### src/rtl/pipelined_add_sub_pkg.sv
// Shared definitions for the pipelined adder/subtractor: Sel encodings,
// default geometry, stage-count derivation and signed max/min constants.
package pipelined_add_sub_pkg;

    typedef enum logic {
        SEL_ADD = 1'b0,
        SEL_SUB = 1'b1
    } sel_e;

    localparam int DEF_WIDTH = 16;
    localparam int DEF_CHUNK = 4;

    function automatic int calc_stages(input int width, input int chunk);
        return (chunk > 0) ? (width / chunk) : 1;
    endfunction

    // Constants are built 64 bits wide; callers keep the low WIDTH bits.
    function automatic logic [63:0] signed_max(input int width);
        logic [63:0] r;
        r = '0;
        for (int i = 0; i < width - 1; i++) begin
            r[i] = 1'b1;
        end
        return r;
    endfunction

    function automatic logic [63:0] signed_min(input int width);
        logic [63:0] r;
        r = '0;
        r[width-1] = 1'b1;
        return r;
    endfunction

endpackage

### src/rtl/pipelined_add_sub_stage.sv
// One CHUNK-bit slice of the pipelined adder: combinational slice sum,
// registered carry to the next slice and a registered valid bit.
module add_sub_stage
    import pipelined_add_sub_pkg::*;
#(
    parameter int CHUNK = DEF_CHUNK
) (
    input  logic             clk_i,
    input  logic             rst_i,
    input  logic             en_i,
    input  logic [CHUNK-1:0] a_i,
    input  logic [CHUNK-1:0] b_i,
    input  logic             carry_i,
    input  logic             valid_i,
    output logic [CHUNK-1:0] sum_o,
    output logic             carry_q_o,
    output logic             valid_q_o
);

    logic [CHUNK:0] total;
    logic           carry_q;
    logic           valid_q;

    assign total = {1'b0, a_i} + {1'b0, b_i} + {{CHUNK{1'b0}}, carry_i};
    assign sum_o = total[CHUNK-1:0];

    always_ff @(posedge clk_i or posedge rst_i) begin
        if (rst_i) begin
            carry_q <= 1'b0;
            valid_q <= 1'b0;
        end else if (en_i) begin
            carry_q <= total[CHUNK];
            valid_q <= valid_i;
        end
    end

    assign carry_q_o = carry_q;
    assign valid_q_o = valid_q;

endmodule

### src/rtl/pipelined_add_sub.sv
// Pipelined WIDTH-bit adder/subtractor, one CHUNK slice per stage, valid/ready
// on both sides. Define ADD_SUB_SATURATE_EN to clamp S on signed overflow.
module pipelined_add_sub
    import pipelined_add_sub_pkg::*;
#(
    parameter int WIDTH = DEF_WIDTH,
    parameter int CHUNK = DEF_CHUNK
) (
    input  logic             clk,
    input  logic             rst,
    input  logic             in_valid,
    output logic             in_ready,
    input  logic [WIDTH-1:0] A,
    input  logic [WIDTH-1:0] B,
    input  logic             Sel,
    input  logic             Cin,
    output logic             out_valid,
    input  logic             out_ready,
    output logic [WIDTH-1:0] S,
    output logic             Cout,
    output logic             V,
    output logic             Z
);

    localparam int STAGES = calc_stages(WIDTH, CHUNK);
    localparam int NDLY   = (STAGES > 1) ? STAGES - 1 : 1;
    localparam int LAST   = STAGES - 1;
    localparam int MSB    = WIDTH - 1;

`ifdef ADD_SUB_SATURATE_EN
    localparam logic [63:0]      SMAX_64    = signed_max(WIDTH);
    localparam logic [63:0]      SMIN_64    = signed_min(WIDTH);
    localparam logic [WIDTH-1:0] SIGNED_MAX = SMAX_64[WIDTH-1:0];
    localparam logic [WIDTH-1:0] SIGNED_MIN = SMIN_64[WIDTH-1:0];
`endif

    logic             adv;

    // Per-stage inputs: stage 0 sees the ports, stage k sees stage k-1's registers.
    logic [WIDTH-1:0] a_d     [STAGES];
    logic [WIDTH-1:0] bs_d    [STAGES];
    logic [WIDTH-1:0] lo_d    [STAGES];
    logic             cin_d   [STAGES];
    logic             vld_d   [STAGES];
    logic [WIDTH-1:0] lo_next [STAGES];

    logic [CHUNK-1:0] sum_slice [STAGES];
    logic             carry_q   [STAGES];
    logic             vld_q     [STAGES];

    logic [WIDTH-1:0] a_q  [NDLY];
    logic [WIDTH-1:0] bs_q [NDLY];
    logic [WIDTH-1:0] lo_q [NDLY];

    logic [WIDTH-1:0] raw_sum;
    logic [WIDTH-1:0] s_d;
    logic             v_d;
    logic             z_d;
    logic [WIDTH-1:0] s_q;
    logic             v_q;
    logic             z_q;

    // One global enable: the whole pipe moves only when the output slot frees up.
    assign adv      = !out_valid || out_ready;
    assign in_ready = adv;

    always_comb begin
        a_d[0]   = A;
        bs_d[0]  = B ^ {WIDTH{Sel == SEL_SUB}};
        lo_d[0]  = '0;
        cin_d[0] = Cin;
        vld_d[0] = in_valid;
        for (int k = 1; k < STAGES; k++) begin
            a_d[k]   = a_q[k-1];
            bs_d[k]  = bs_q[k-1];
            lo_d[k]  = lo_q[k-1];
            cin_d[k] = carry_q[k-1];
            vld_d[k] = vld_q[k-1];
        end
    end

    always_comb begin
        for (int k = 0; k < STAGES; k++) begin
            lo_next[k] = lo_d[k];
            lo_next[k][k*CHUNK +: CHUNK] = sum_slice[k];
        end
    end

    for (genvar k = 0; k < STAGES; k++) begin : g_stage
        add_sub_stage #(
            .CHUNK (CHUNK)
        ) u_stage (
            .clk_i     (clk),
            .rst_i     (rst),
            .en_i      (adv),
            .a_i       (a_d[k][k*CHUNK +: CHUNK]),
            .b_i       (bs_d[k][k*CHUNK +: CHUNK]),
            .carry_i   (cin_d[k]),
            .valid_i   (vld_d[k]),
            .sum_o     (sum_slice[k]),
            .carry_q_o (carry_q[k]),
            .valid_q_o (vld_q[k])
        );
    end

    always_ff @(posedge clk or posedge rst) begin
        if (rst) begin
            for (int k = 0; k < NDLY; k++) begin
                a_q[k]  <= '0;
                bs_q[k] <= '0;
                lo_q[k] <= '0;
            end
        end else if (adv) begin
            for (int k = 0; k < STAGES - 1; k++) begin
                a_q[k]  <= a_d[k];
                bs_q[k] <= bs_d[k];
                lo_q[k] <= lo_next[k];
            end
        end
    end

    // Overflow is judged on the raw sum; any clamp happens afterwards.
    always_comb begin
        raw_sum = lo_next[LAST];
        v_d     = (a_d[LAST][MSB] == bs_d[LAST][MSB]) && (raw_sum[MSB] != a_d[LAST][MSB]);
        s_d     = raw_sum;
`ifdef ADD_SUB_SATURATE_EN
        if (v_d) begin
            s_d = a_d[LAST][MSB] ? SIGNED_MIN : SIGNED_MAX;
        end
`endif
        z_d     = (s_d == '0);
    end

    always_ff @(posedge clk or posedge rst) begin
        if (rst) begin
            s_q <= '0;
            v_q <= 1'b0;
            z_q <= 1'b0;
        end else if (adv) begin
            s_q <= s_d;
            v_q <= v_d;
            z_q <= z_d;
        end
    end

    assign S         = s_q;
    assign V         = v_q;
    assign Z         = z_q;
    assign Cout      = carry_q[LAST];
    assign out_valid = vld_q[LAST];

endmodule

### config.mk
export PLATFORM = ihp-sg13g2
export DESIGN_NAME = pipelined_add_sub
export DESIGN_NICKNAME = d
export VERILOG_FILES = /design/src/rtl/pipelined_add_sub_pkg.sv /design/src/rtl/pipelined_add_sub_stage.sv /design/src/rtl/pipelined_add_sub.sv
export SDC_FILE = /design/constraint.sdc
export NUM_CORES = 1
export LEC_CHECK = 0
export BUFFER_PORTS_ARGS = -buffer_cell sg13g2_buf_2
export CELL_PAD_IN_SITES_DETAIL_PLACEMENT = 1
export CELL_PAD_IN_SITES_GLOBAL_PLACEMENT = 1
export CORE_ASPECT_RATIO = 1.2
export CORE_UTILIZATION = 52
export CTS_CLUSTER_SIZE = 5
export DETAILED_ROUTE_END_ITERATION = 10
export GPL_ROUTABILITY_DRIVEN = 1
export PLACE_DENSITY = 0.95
export SLEW_MARGIN = 0
export SYNTH_ARGS = -nofsm -noshare
export SYNTH_HDL_FRONTEND = slang
export SYNTH_SLANG_ARGS = --single-unit
### constraint.sdc
create_clock -name clk -period 4.7 [get_ports clk]
set_input_delay 0.94 -clock clk [delete_from_list [all_inputs] [get_ports clk]]
set_output_delay 0.94 -clock clk [all_outputs]
set_load 0.01 [all_outputs]
# Word-level counts from Yosys, hierarchy flattened
# Index checks and enable logic that the tools add are counted.
word_totals:
  register_bits: 146
  input_bits: 38
  elab_cells: 35
op_classes:
  add_sub_neg: 8
  eq_ne: 2
  n_bitwise: 1
  n_reduce_logical: 4
op_table:
  columns: ["cell", "count"]
  rows:
  - ["adder 4 x 4 -> 5 bit", 4]
  - ["adder 5 x 1 -> 5 bit", 4]
  - ["zero test 16 bit", 1]
  - ["bitwise XOR 16 bit", 1]
  - ["equality test 1 bit", 1]
  - ["logical AND 1 bit", 1]
  - ["zero test 1 bit", 1]
  - ["logical OR 1 bit", 1]
  - ["inequality test 1 bit", 1]

# Depth between registers and ports, before layout
# Gate-level depths: netlist of run 1.
depth:
  ltp_word: 4
  mapped_depth: 7

# Cells and area by module
# Synthesis of run 1 repeated with hierarchy kept, for this count alone.
hier_totals:
  hier_cells: 357
  area_unflattened_um2: 8327.8
by_module_without_submodules:
  columns: ["module", "instances", "cells_per_inst", "area_per_inst_um2", "seq_area_each_um2"]
  rows:
  - ["pipelined_add_sub", 1, 233, 6695.1, 4409.0]
  - ["add_sub_stage", 4, 31, 408.2, 98.0]

# Worst setup path after synthesis of run 1
# OpenSTA, ideal clock, no wires.
synth_path:
  path_kind: "input -> output"
  start: "input out_ready"
  end: "output in_ready"
  arrival_time_ns: 1.431
  required_time_ns: 3.760
  setup_slack_ns: 2.329
  stages: 5
  path_buffers: 3
  cell_sequence: "nor2b_1 -> buf_1 -> inv_1 -> buf_2 -> buf_1"
synth_via:
  elab_chain_len: 1
synth_rtl:
  columns: ["item", "line", "text"]
  rows:
  - ["start: declaration", "pipelined_add_sub.sv:18", "input logic out_ready,"]
  - ["logical OR 1 bit", "pipelined_add_sub.sv:64", "assign adv = !out_valid || out_ready;"]
  - ["end: declaration", "pipelined_add_sub.sv:12", "output logic in_ready,"]
# No other way between the ends.

# Worst setup path after layout of run 1
# Same ends and word-level chain as after synthesis.

==> metrics, run 1 <==
via count of the first global-routing pass between 3,000 and 4,000; die width ~150 µm; root cell of the clock tree sg13g2_buf_4; Routed WL 14,000 µm; antenna diode count 0; number of tap cells inserted 0; hold buffers post-CTS 0; Port Buffer Count 58; source of the critical timing path out_ready; maximum clock rate around 0.42 GHz; distinct cell type count of the synthesized netlist 25; total of cells resized after clock tree synthesis 0; syn avg cell area 21.6 µm²; portion of total power attributed to combinational logic between 20 and 25%; via total after detailed routing around 3,000; total global-route track usage under 10%; initial cell density of the core 54.1%; share of total power in sequential cells 59.6%; worst-case clock buffer depth 2; gr ovfl total 0; worst slew slack as a fraction of its limit 89.3%; die area 0.0256 mm²; largest net degree at the start of global routing 17; clock tree from TritonCTS done; data required time at the worst endpoint 3760 ps; Sw Ratio 23.9%; maxcap violations 0; number of buffer and inverter instances along the worst setup path 3; family with the most delay on the worst path buffers and inverters; IO Count just under 60; minimum clock period 2400 ps; cell type with the highest occurrence count on the critical path sg13g2_buf_2; Post-Syn Nets 414; vias per cell 6.21; Post-Syn Area 0.00810 mm²; share of synthesized area occupied by flip-flops and latches 59.2%; Largest stage delay, worst path 190 ps; number of max-fanout violations in the final report 1; failing checks fanout limit; register-to-register path setup slack between 2000 and 3000 ps; cell-by-cell listing of the critical path buf_2 -> nor2b_1 -> inv_1 -> buf_2; Cells after DPL 455; buffers inserted during post-CTS setup optimization 0; Final Core Density between 60% and 70%; Hold Path Origin bs_d[46]$_DFFE_PP0P_; status finished with violations; critical path type in -> out; residual antenna-violating net count after detailed routing 0; TritonCTS buffer count 17; post-route clock period utilization around half; crit path capture type primary output; fraction of layout cells with a size suffix above 1 15.4%; number of flip-flops and latches in the synthesized netlist 98; setup violation total in the final timing report 0; clock latency reported for the late side of the worst-skew pair 340 ps; wire length of the first global-routing pass 22,400 µm; startpoint class of the critical path input port; number of DRC markers in iteration 0 117; die boundary height 172 µm; Pre-antenna DRT Iters 4; row count 35; Data arrival, critical path between 1000 and 1500 ps; # DRC 0; count of yosys warnings during synthesis 1; worst-path fanout max 8; Hold Vio Cnt, Final 0; RSZ-0062 raised after global routing false; Detail Placement HPWL 10,700 µm; transition time at the pin with the least slew margin ~270 ps; clock transition at the register clock pins on the worst setup and hold paths after CTS 40 ps; final weighted congestion in routability-driven placement 0.482; clock sink count 98; reported net switching power 0.717 mW; CP max stage cell sg13g2_inv_1; number of filler cells placed in the layout 896; number of nets in the finished design 512; final number of max-transition violations 0; routed len/inst 28.8 µm; path class of the lowest-slack min-delay path reg -> reg; clock skew after layout 6.34 ps; instance count of the mapped netlist 376; final sum of negative setup slack 0 ps; Max rail drop VDD 3.38 mV; antenna violations before repair 0; total internal power 2.28 mW; final non-filler cell total just under 500; area overhead of the layout relative to synthesis 13.6%; clock share of power between 10% and 20%; Worst R2R Start g_stage[3].u_stage.valid_q_o$_DFFE_PP0P_; pwr/cell area 326 mW/mm²; static leakage roughly 370 nW; core box area 0.0150 mm²; H-tree depth 4
## cell type report
type	instances	area (µm²)	area share, %
flip-flops and latches	98	4800	52.1
multi-input cells	253	3090	33.6
repair buffers	96	802	8.71
clock buffers	17	392	4.26
clock inverters	14	76.2	0.828
inverters	8	43.5	0.473
## state kept, by name, indices dropped and copies added (netlist names)
| signal | count |
|---|---|
| lo_d | 24 |
| a_d | 24 |
| V | 1 |
| S | 16 |
| g_stage.u_stage.valid_q_o | 4 |
| g_stage.u_stage.carry_q_o | 4 |
| Z | 1 |
| bs_d | 24 |
## logic make-up (layout without fill, tap and decap cells)
logic type | Yosys count | count (layout) | share of synthesized area, %
simple gates | 81 | 81 | 8.24
xor+xnor | 46 | 46 | 8.24
flops | 98 | 98 | 59.2
compound gates | 61 | 61 | 7.14
mux | 65 | 65 | 14.6
buf+inv | 25 | 135 | 2.60
## path summary, 6_finish.rpt
kind,cells after the start,to
max in group asynchronous,6,a_d[24]$_DFFE_PP0P_
setup / recovery,4,in_ready
hold / removal,2,bs_d[46]$_DFFE_PP0P_
min in group asynchronous,2,g_stage[1].u_stage.valid_q_o$_DFFE_PP0P_
hold reg to reg,2,bs_d[46]$_DFFE_PP0P_
setup reg to reg,8,a_d[30]$_DFFE_PP0P_
## power by group through the flow
stage               registers (mW)  logic, mW  clock network (mW)
floorplan                     1.76      0.529                   0
detailed placement            1.80      0.732                   0
CTS                           1.80      0.744               0.482
global placement              1.79      0.690                   0
finish                        1.79      0.739               0.473
global route                  1.83      0.813               0.517
## metrics by stage
| step | setup WS, ps | hold WS (ps) | total power [mW] | area [µm²] |
|---|---|---|---|---|
| after floorplan | 1860 | 262 | 2.29 | 8100 |
| after global placement | 2210 | 268 | 2.47 | 8740 |
| after detailed placement | 2100 | 278 | 2.54 | 8740 |
| after CTS | 2290 | 289 | 3.02 | 9210 |
| after global routing | 2250 | 309 | 3.16 | 9210 |
| final | 2300 | 288 | 3.00 | 9210 |
## metal layers
metal | GRT usage, % | part of all wire [%] | routed length, µm
Metal4 | 0 | 1.9 | 265
Metal5 | 0 | 0 | 0
Metal3 | 10.4 | 37 | 5110
Metal2 | 22.7 | 62 | 8600
## worst reg2reg max path, stage by stage (launching register included)
cell and delay (ps):
sg13g2_dfrbpq_1 190, sg13g2_nor2b_1 110, sg13g2_inv_1 150, sg13g2_buf_1 170, sg13g2_buf_1 180, sg13g2_buf_1 230, sg13g2_buf_1 240, sg13g2_buf_1 260
sg13g2_mux2_1 220
## layout by cell type, fill, tap and decap left out
master           Yosys  final
sg13g2_nor3_1        2      2
sg13g2_nor4_1        3      3
sg13g2_nand3_1       5      5
sg13g2_o21ai_1      38     38
sg13g2_or2_1         5      5
sg13g2_nor2_1       13     13
sg13g2_inv_1         8     22
sg13g2_xor2_1       12     12
sg13g2_nand2_1      33     33
sg13g2_nor2b_1       4      4
sg13g2_xnor2_1      34     34
sg13g2_a221oi_1      2      2
sg13g2_and2_1        7      7
sg13g2_a22oi_1       2      2
sg13g2_and4_1        1      1
sg13g2_buf_8         0     16
sg13g2_nand4_1       1      1
sg13g2_dfrbpq_1     98     98
sg13g2_and3_1        1      1
sg13g2_nand2b_1      6      6
sg13g2_a21o_1        3      3
sg13g2_a21oi_1      16     16
sg13g2_mux2_1       65     65
sg13g2_buf_4         0      1
sg13g2_buf_2         3     58
sg13g2_buf_1        13     38
## Yosys cell counts, drive strengths merged
| cell type | instances | share of area, % |
|---|---|---|
| a22oi | 2 | 0.27 |
| xor2 | 12 | 2.1 |
| inv | 8 | 0.54 |
| nor3 | 2 | 0.22 |
| and2 | 7 | 0.78 |
| xnor2 | 34 | 6.1 |
| nor4 | 3 | 0.40 |
| nand3 | 5 | 0.56 |
| and3 | 1 | 0.16 |
| nand2 | 33 | 3.0 |
| a21o | 3 | 0.47 |
| a21oi | 16 | 1.8 |
| and4 | 1 | 0.18 |
| mux2 | 65 | 15 |
| o21ai | 38 | 4.3 |
| dfrbpq | 98 | 59 |
| nand4 | 1 | 0.13 |
| buf | 17 | 2.1 |
| or2 | 5 | 0.56 |
| nor2b | 4 | 0.45 |
| nor2 | 13 | 1.2 |
| a221oi | 2 | 0.36 |
| nand2b | 6 | 0.67 |
No activity file was read; power rests on OpenSTA's default activity.
==> inputs of run 2 (changes only) <==
- ABC_AREA: not set -> 1
- CORE_UTILIZATION: 52 -> 42
- PLACE_DENSITY: 0.95 -> 0.88
- clock period: 4.7 -> 2.1 ns (I/O delays scaled with it)
==> run 2 against run 1 <==
Compared with the run above: the flow still finishes with violations (fanout limit); clock power rose to 3.7 times the previous value; via count rose by 8.9%; synthesized cell count rose by 19%; first-iteration DRC count rose by 47%; die area rose by 17%; highest routed layer unchanged; worst hold slack got worse by 6.1 ps; sequential share of layout area fell by 1.7 points; largest power group unchanged; power rose by 150%.
==> metrics, run 2 <==
status finished with violations; failing checks fanout limit; top library cells by usage in the layout, fill and taps aside sg13g2_dfrbpq_1 (98), sg13g2_nand2_1 (66), sg13g2_inv_1 (64); number of max-fanout violations in the final report 1; clock latency reported for the late side of the worst-skew pair 300 ps; initial cell density of the core between 40% and 50%; reported net switching power 1.86 mW; clock tree from TritonCTS done; Hold Vio Cnt, Final 0; final number of max-transition violations 0; minimum clock period between 1500 and 2000 ps; Final Hold Slack 282 ps; worst-path fanout max 8; end point of the worst hold path g_stage[3].u_stage.valid_q_o$_DFFE_PP0P_; main flop type after synthesis sg13g2_dfrbpq_1; instance count of the mapped netlist between 400 and 500; final standard cell area without fillers approximately 0.0095 mm²; clock transition at the register clock pins on the worst setup and hold paths after CTS ~30 ps; Cell Area, Placed 0.00868 mm²; clock sink count 98; clock skew after layout 14.5 ps; Worst R2R Start g_stage[3].u_stage.valid_q_o$_DFFE_PP0P_; total internal power 5.51 mW; setup violation total in the final timing report 0; most instantiated library cell after synthesis sg13g2_dfrbpq_1; data required time at the worst endpoint approximately 2300 ps; wire length of the first global-routing pass 23,300 µm; crit path setup slack, layout 488 ps; number of filler cells placed in the layout 1,252; crit path capture type register; post-route clock period utilization 76.8%; die width 161 µm; maxcap violations 0; Routed WL 14,800 µm; portion of total power attributed to combinational logic 23.1%; total global-route track usage 6.95%; share of synthesized area occupied by flip-flops and latches approximately three fifths; static leakage 558 nW; number of DRC markers in iteration 0 around 170; pwr/cell area between 700 and 800 mW/mm²; Max rail drop VDD around 14 mV; maximum clock rate 0.620 GHz; startpoint class of the critical path register; RSZ-0062 raised after global routing false; share of total power in sequential cells 53.4%; final weighted congestion in routability-driven placement 0.488; count of cells along the worst hold path 1; antenna diode count 0; via total after detailed routing 3,288; cells taking the most area after synthesis sg13g2_dfrbpq_1 (60%), sg13g2_o21ai_1 (6.6%), sg13g2_nand2_1 (6.0%); worst slew slack as a fraction of its limit between 80 and 90%; die boundary height 186 µm; total of cells resized after clock tree synthesis 0; number of cell instances on the worst register-to-register path 8; number of nets in the finished design 590; Detail Placement HPWL 10,900 µm; fraction of layout cells with a size suffix above 1 between 15 and 20%; fraction of post-synthesis cell area in the top cell type by area 60.0%; vias per cell 5.83; die area 0.0300 mm²; Port Buffer Count 58; endpoint of the most critical register-to-register path bs_d[45]$_DFFE_PP0P_; residual antenna-violating net count after detailed routing 0; Pre-antenna DRT Iters 4; # DRC 0; Sw Ratio 25.2%; Data arrival, critical path between 1500 and 2000 ps; final sum of negative setup slack 0 ps; distinct cell type count of the synthesized netlist 26; syn avg cell area 17.9 µm²; buffers inserted during post-CTS setup optimization 0; gr ovfl total 0; transition time at the pin with the least slew margin 282 ps; path class of the lowest-slack min-delay path reg -> reg; worst-case clock buffer depth 2; Final Core Density ~50%; hold buffers post-CTS 0; H-tree depth 4; number of flip-flops and latches in the synthesized netlist 98; core box area about 0.018 mm²; final non-filler cell total 564; register-to-register path setup slack 490 ps; row count 39; Cells after DPL 533; via count of the first global-routing pass 3,441; largest net degree at the start of global routing 17; Post-Syn Nets 486; routed len/inst 26.3 µm; pre-CTS WS between 200 and 300 ps; total power consumption of the routed design 7.37 mW; root cell of the clock tree sg13g2_buf_8; Hold Path Origin g_stage[2].u_stage.valid_q_o$_DFFE_PP0P_; cell type with the highest aggregate area in the netlist sg13g2_dfrbpq_1; area overhead of the layout relative to synthesis 18.9%; clock share of power 23.4%; IO Count 59; most frequent standard cell in the layout excluding fill and tap cells sg13g2_dfrbpq_1; TritonCTS buffer count 17; number of tap cells inserted 0; count of yosys warnings during synthesis 1; Commonest cells post-synth sg13g2_dfrbpq_1 (98), sg13g2_nand2_1 (66), sg13g2_o21ai_1 (58); critical path type reg -> reg; Post-Syn Area around 0.008 mm²; antenna violations before repair 0
==> run 2: area by class of cell <==
class	count	area, µm²	share of cell area (%)
Clock buffer	17	749	7.88
Clock inverter	14	76.2	0.801
Inverter	51	279	2.94
Multi-Input combinational cell	277	2710	28.5
Sequential cell	98	4800	50.5
Timing Repair Buffer	107	891	9.37
==> run 2: worst max path at each step <==
stage	startpoint	endpoint	slack, ps
floorplan	rst	S[0]$_DFFE_PP0P_	620
global placement	out_ready	bs_d[45]$_DFFE_PP0P_	380
detailed placement	out_ready	bs_d[47]$_DFFE_PP0P_	260
CTS	g_stage[3].u_stage.valid_q_o$_DFFE_PP0P_	bs_d[47]$_DFFE_PP0P_	460
global route	g_stage[3].u_stage.valid_q_o$_DFFE_PP0P_	bs_d[47]$_DFFE_PP0P_	330
finish	g_stage[3].u_stage.valid_q_o$_DFFE_PP0P_	bs_d[45]$_DFFE_PP0P_	490
==> run 2: routing by layer <==
metal / track usage [%] / vias to the layer above / routed length [µm]
Metal1: - / 1740 / -
Metal2: 20.0 / 1496 / 8850
Metal3: 9.21 / 52 / 5660
Metal4: 0 / 0 / 299
Metal5: 0 / - / 0
==> run 2: power groups by stage <==
| stage | sequential (mW) | clock (mW) | combinational, mW |
|---|---|---|---|
| after floorplan | 3.90 | 0 | 1.15 |
| after global placement | 3.92 | 0 | 1.57 |
| after detailed placement | 3.95 | 0 | 1.67 |
| after CTS | 3.94 | 1.75 | 1.73 |
| after global routing | 4.00 | 1.82 | 1.92 |
| final | 3.94 | 1.73 | 1.71 |
==> run 2: critical path: stages, from the launching register on <==
cell and delay [ps]:
sg13g2_dfrbpq_1 180, sg13g2_nor2b_1 260, sg13g2_buf_4 200, sg13g2_buf_1 140
sg13g2_buf_1 180, sg13g2_buf_1 190, sg13g2_buf_1 190, sg13g2_nand2_1 90
sg13g2_o21ai_1 50
==> run 2: logic make-up after synthesis <==
| family | Yosys count | synth area share (%) |
|---|---|---|
| AO/OA/AOI/OAI | 95 | 11.0 |
| multiplexers | 15 | 3.40 |
| AND/OR/NAND/NOR | 130 | 12.8 |
| flip-flops | 98 | 60.0 |
| buffers and inverters | 73 | 6.06 |
| XOR/XNOR | 37 | 6.72 |
==> inputs of run 3 (changes only) <==
- CORE_UTILIZATION: 42 -> 46
- PLACE_DENSITY: 0.88 -> 0.91
- clock period: 2.1 -> 1.7 ns (I/O delays scaled with it)
==> run 3 against run 2 <==
Compared with the run above: the run still ends with fanout limit unresolved; largest cell class unchanged; setup slack got worse by 220 ps; critical path type unchanged; sequential power rose by 25%; global-route usage rose by 1.8 points; die area fell by 7.0%; flip-flop and latch count did not move.
==> metrics, run 3 (synthesized netlist as in run 2, its figures left out) <==
worst-case clock buffer depth 2; static leakage 451 nW; clock sink count 98; number of nets in the finished design 599; clock skew after layout 6.60 ps; clock latency reported for the late side of the worst-skew pair roughly 300 ps; total internal power 6.83 mW; worst-path fanout max 8; maxcap violations 0; via total after detailed routing 3,593; clock tree from TritonCTS done; Data arrival, critical path around 1600 ps; fraction of layout cells with a size suffix above 1 17.1%; RSZ-0062 raised after global routing false; Worst R2R Start g_stage[3].u_stage.valid_q_o$_DFFE_PP0P_; Largest stage delay, worst path 190 ps; total global-route track usage about 8.7%; startpoint class of the critical path register; pwr/cell area between 900 and 1000 mW/mm²; core box area about 0.017 mm²; die area about 0.028 mm²; hold buffers post-CTS 0; buffers inserted during post-CTS setup optimization 0; reported net switching power between 2 and 2.5 mW; H-tree depth 4; number of tap cells inserted 0; Hold Path Origin A[5]; top library cells by usage in the layout, fill and taps aside sg13g2_dfrbpq_1 (98), sg13g2_buf_2 (69), sg13g2_nand2_1 (66); number of buffer and inverter instances along the worst setup path 5; TritonCTS buffer count 17; number of DRC markers in iteration 0 188; cell-by-cell listing of the critical path nor2b_1 -> buf_2 -> buf_2 -> buf_1 -> buf_2 -> buf_1 -> nand2_1 -> o21ai_1; most frequent standard cell in the layout excluding fill and tap cells sg13g2_dfrbpq_1; routed len/inst 29.7 µm; Hold Vio Cnt, Final 0; minimum clock period 1440 ps; worst slew slack as a fraction of its limit between 80% and 90%; via count of the first global-routing pass 3,719; setup violation total in the final timing report 0; CP max stage cell sg13g2_buf_1; antenna violations before repair 0; crit path capture type register; wire length of the first global-routing pass 26,900 µm; area overhead of the layout relative to synthesis 19.9%; Port Buffer Count 58; die width 155 µm; pre-CTS WS 144 ps; clock transition at the register clock pins on the worst setup and hold paths after CTS ~30 ps; # DRC 0; row count 37; final number of max-transition violations 0; root cell of the clock tree sg13g2_buf_8; portion of total power attributed to combinational logic 24.2%; residual antenna-violating net count after detailed routing 0; path class of the lowest-slack min-delay path in -> reg; total of cells resized after clock tree synthesis 0; post-route clock period utilization between 80% and 90%; source of the critical timing path g_stage[3].u_stage.valid_q_o$_DFFE_PP0P_; vias per cell 6.27; failing checks fanout limit; register-to-register path setup slack about 260 ps; Cell Area, Placed 0.00876 mm²; critical path type reg -> reg; final standard cell area without fillers 0.00959 mm²; Pre-antenna DRT Iters 5; antenna diode count 0; share of total power in sequential cells 52.8%; final sum of negative setup slack 0 ps; cell type with the highest occurrence count on the critical path sg13g2_buf_2; crit path setup slack, layout 263 ps; status finished with violations; Routed WL between 15,000 and 20,000 µm; Final Core Density 57.1%; largest net degree at the start of global routing 17; family with the most delay on the worst path buffers and inverters; number of max-fanout violations in the final report 1; gr ovfl total 0; clock share of power between 20% and 30%; Sw Ratio 26.6%; transition time at the pin with the least slew margin 294 ps; Final Hold Slack 223 ps; die boundary height 179 µm; maximum clock rate 0.696 GHz; initial cell density of the core 47.7%; final weighted congestion in routability-driven placement just under 0.5; Max rail drop VDD 11.1 mV; IO Count 59; Detail Placement HPWL 11,100 µm; data required time at the worst endpoint 1850 ps
run 3: per-stage QoR:
step,total power [mW],cells
2_1_floorplan,6.23,448
3_3_place_gp,6.79,541
3_5_place_dp,7.00,542
4_1_cts,9.33,573
5_1_grt,9.76,573
6_report,9.30,573
run 3: final cells by class:
type                       count  area [µm²]
clock inverter                14        76.2
timing repair buffer         116         967
multi-input combinational    277        2710
clock buffer                  17         749
fill                        1090        7200
sequential                    98        4800
inverter                      51         279
run 3: worst reg2reg max path, stage delays in order (launching register included):
cell	delay [ps]
sg13g2_dfrbpq_1	180
sg13g2_nor2b_1	160
sg13g2_buf_2	140
sg13g2_buf_2	140
sg13g2_buf_1	200
sg13g2_buf_2	140
sg13g2_buf_1	160
sg13g2_nand2_1	90
sg13g2_o21ai_1	70
run 3: per-layer routing:
layer,GRT usage (%),vias up,routed length (µm)
Metal5,0,-,0
Metal4,0.0661,0,669
Metal3,10.8,112,6200
Metal2,25.9,1715,10100
Metal1,-,1766,-
run 3: power groups by stage:
stage | clock (mW) | sequential (mW) | combinational (mW)
final | 2.14 | 4.91 | 2.25
after global routing | 2.26 | 4.99 | 2.52
after CTS | 2.16 | 4.92 | 2.26
after detailed placement | 0 | 4.89 | 2.10
after global placement | 0 | 4.85 | 1.94
after floorplan | 0 | 4.82 | 1.42
run 3: path summary, 6_finish.rpt:
path                       depth (start not counted)                   end
setup / recovery                                   8  bs_d[43]$_DFFE_PP0P_
hold / removal                                     3   a_d[37]$_DFFE_PP0P_
setup reg to reg                                   8  bs_d[43]$_DFFE_PP0P_
hold reg to reg                                    2      S[6]$_DFFE_PP0P_
max in group asynchronous                          4     S[14]$_DFFE_PP0P_
min in group asynchronous                          2   a_d[38]$_DFFE_PP0P_
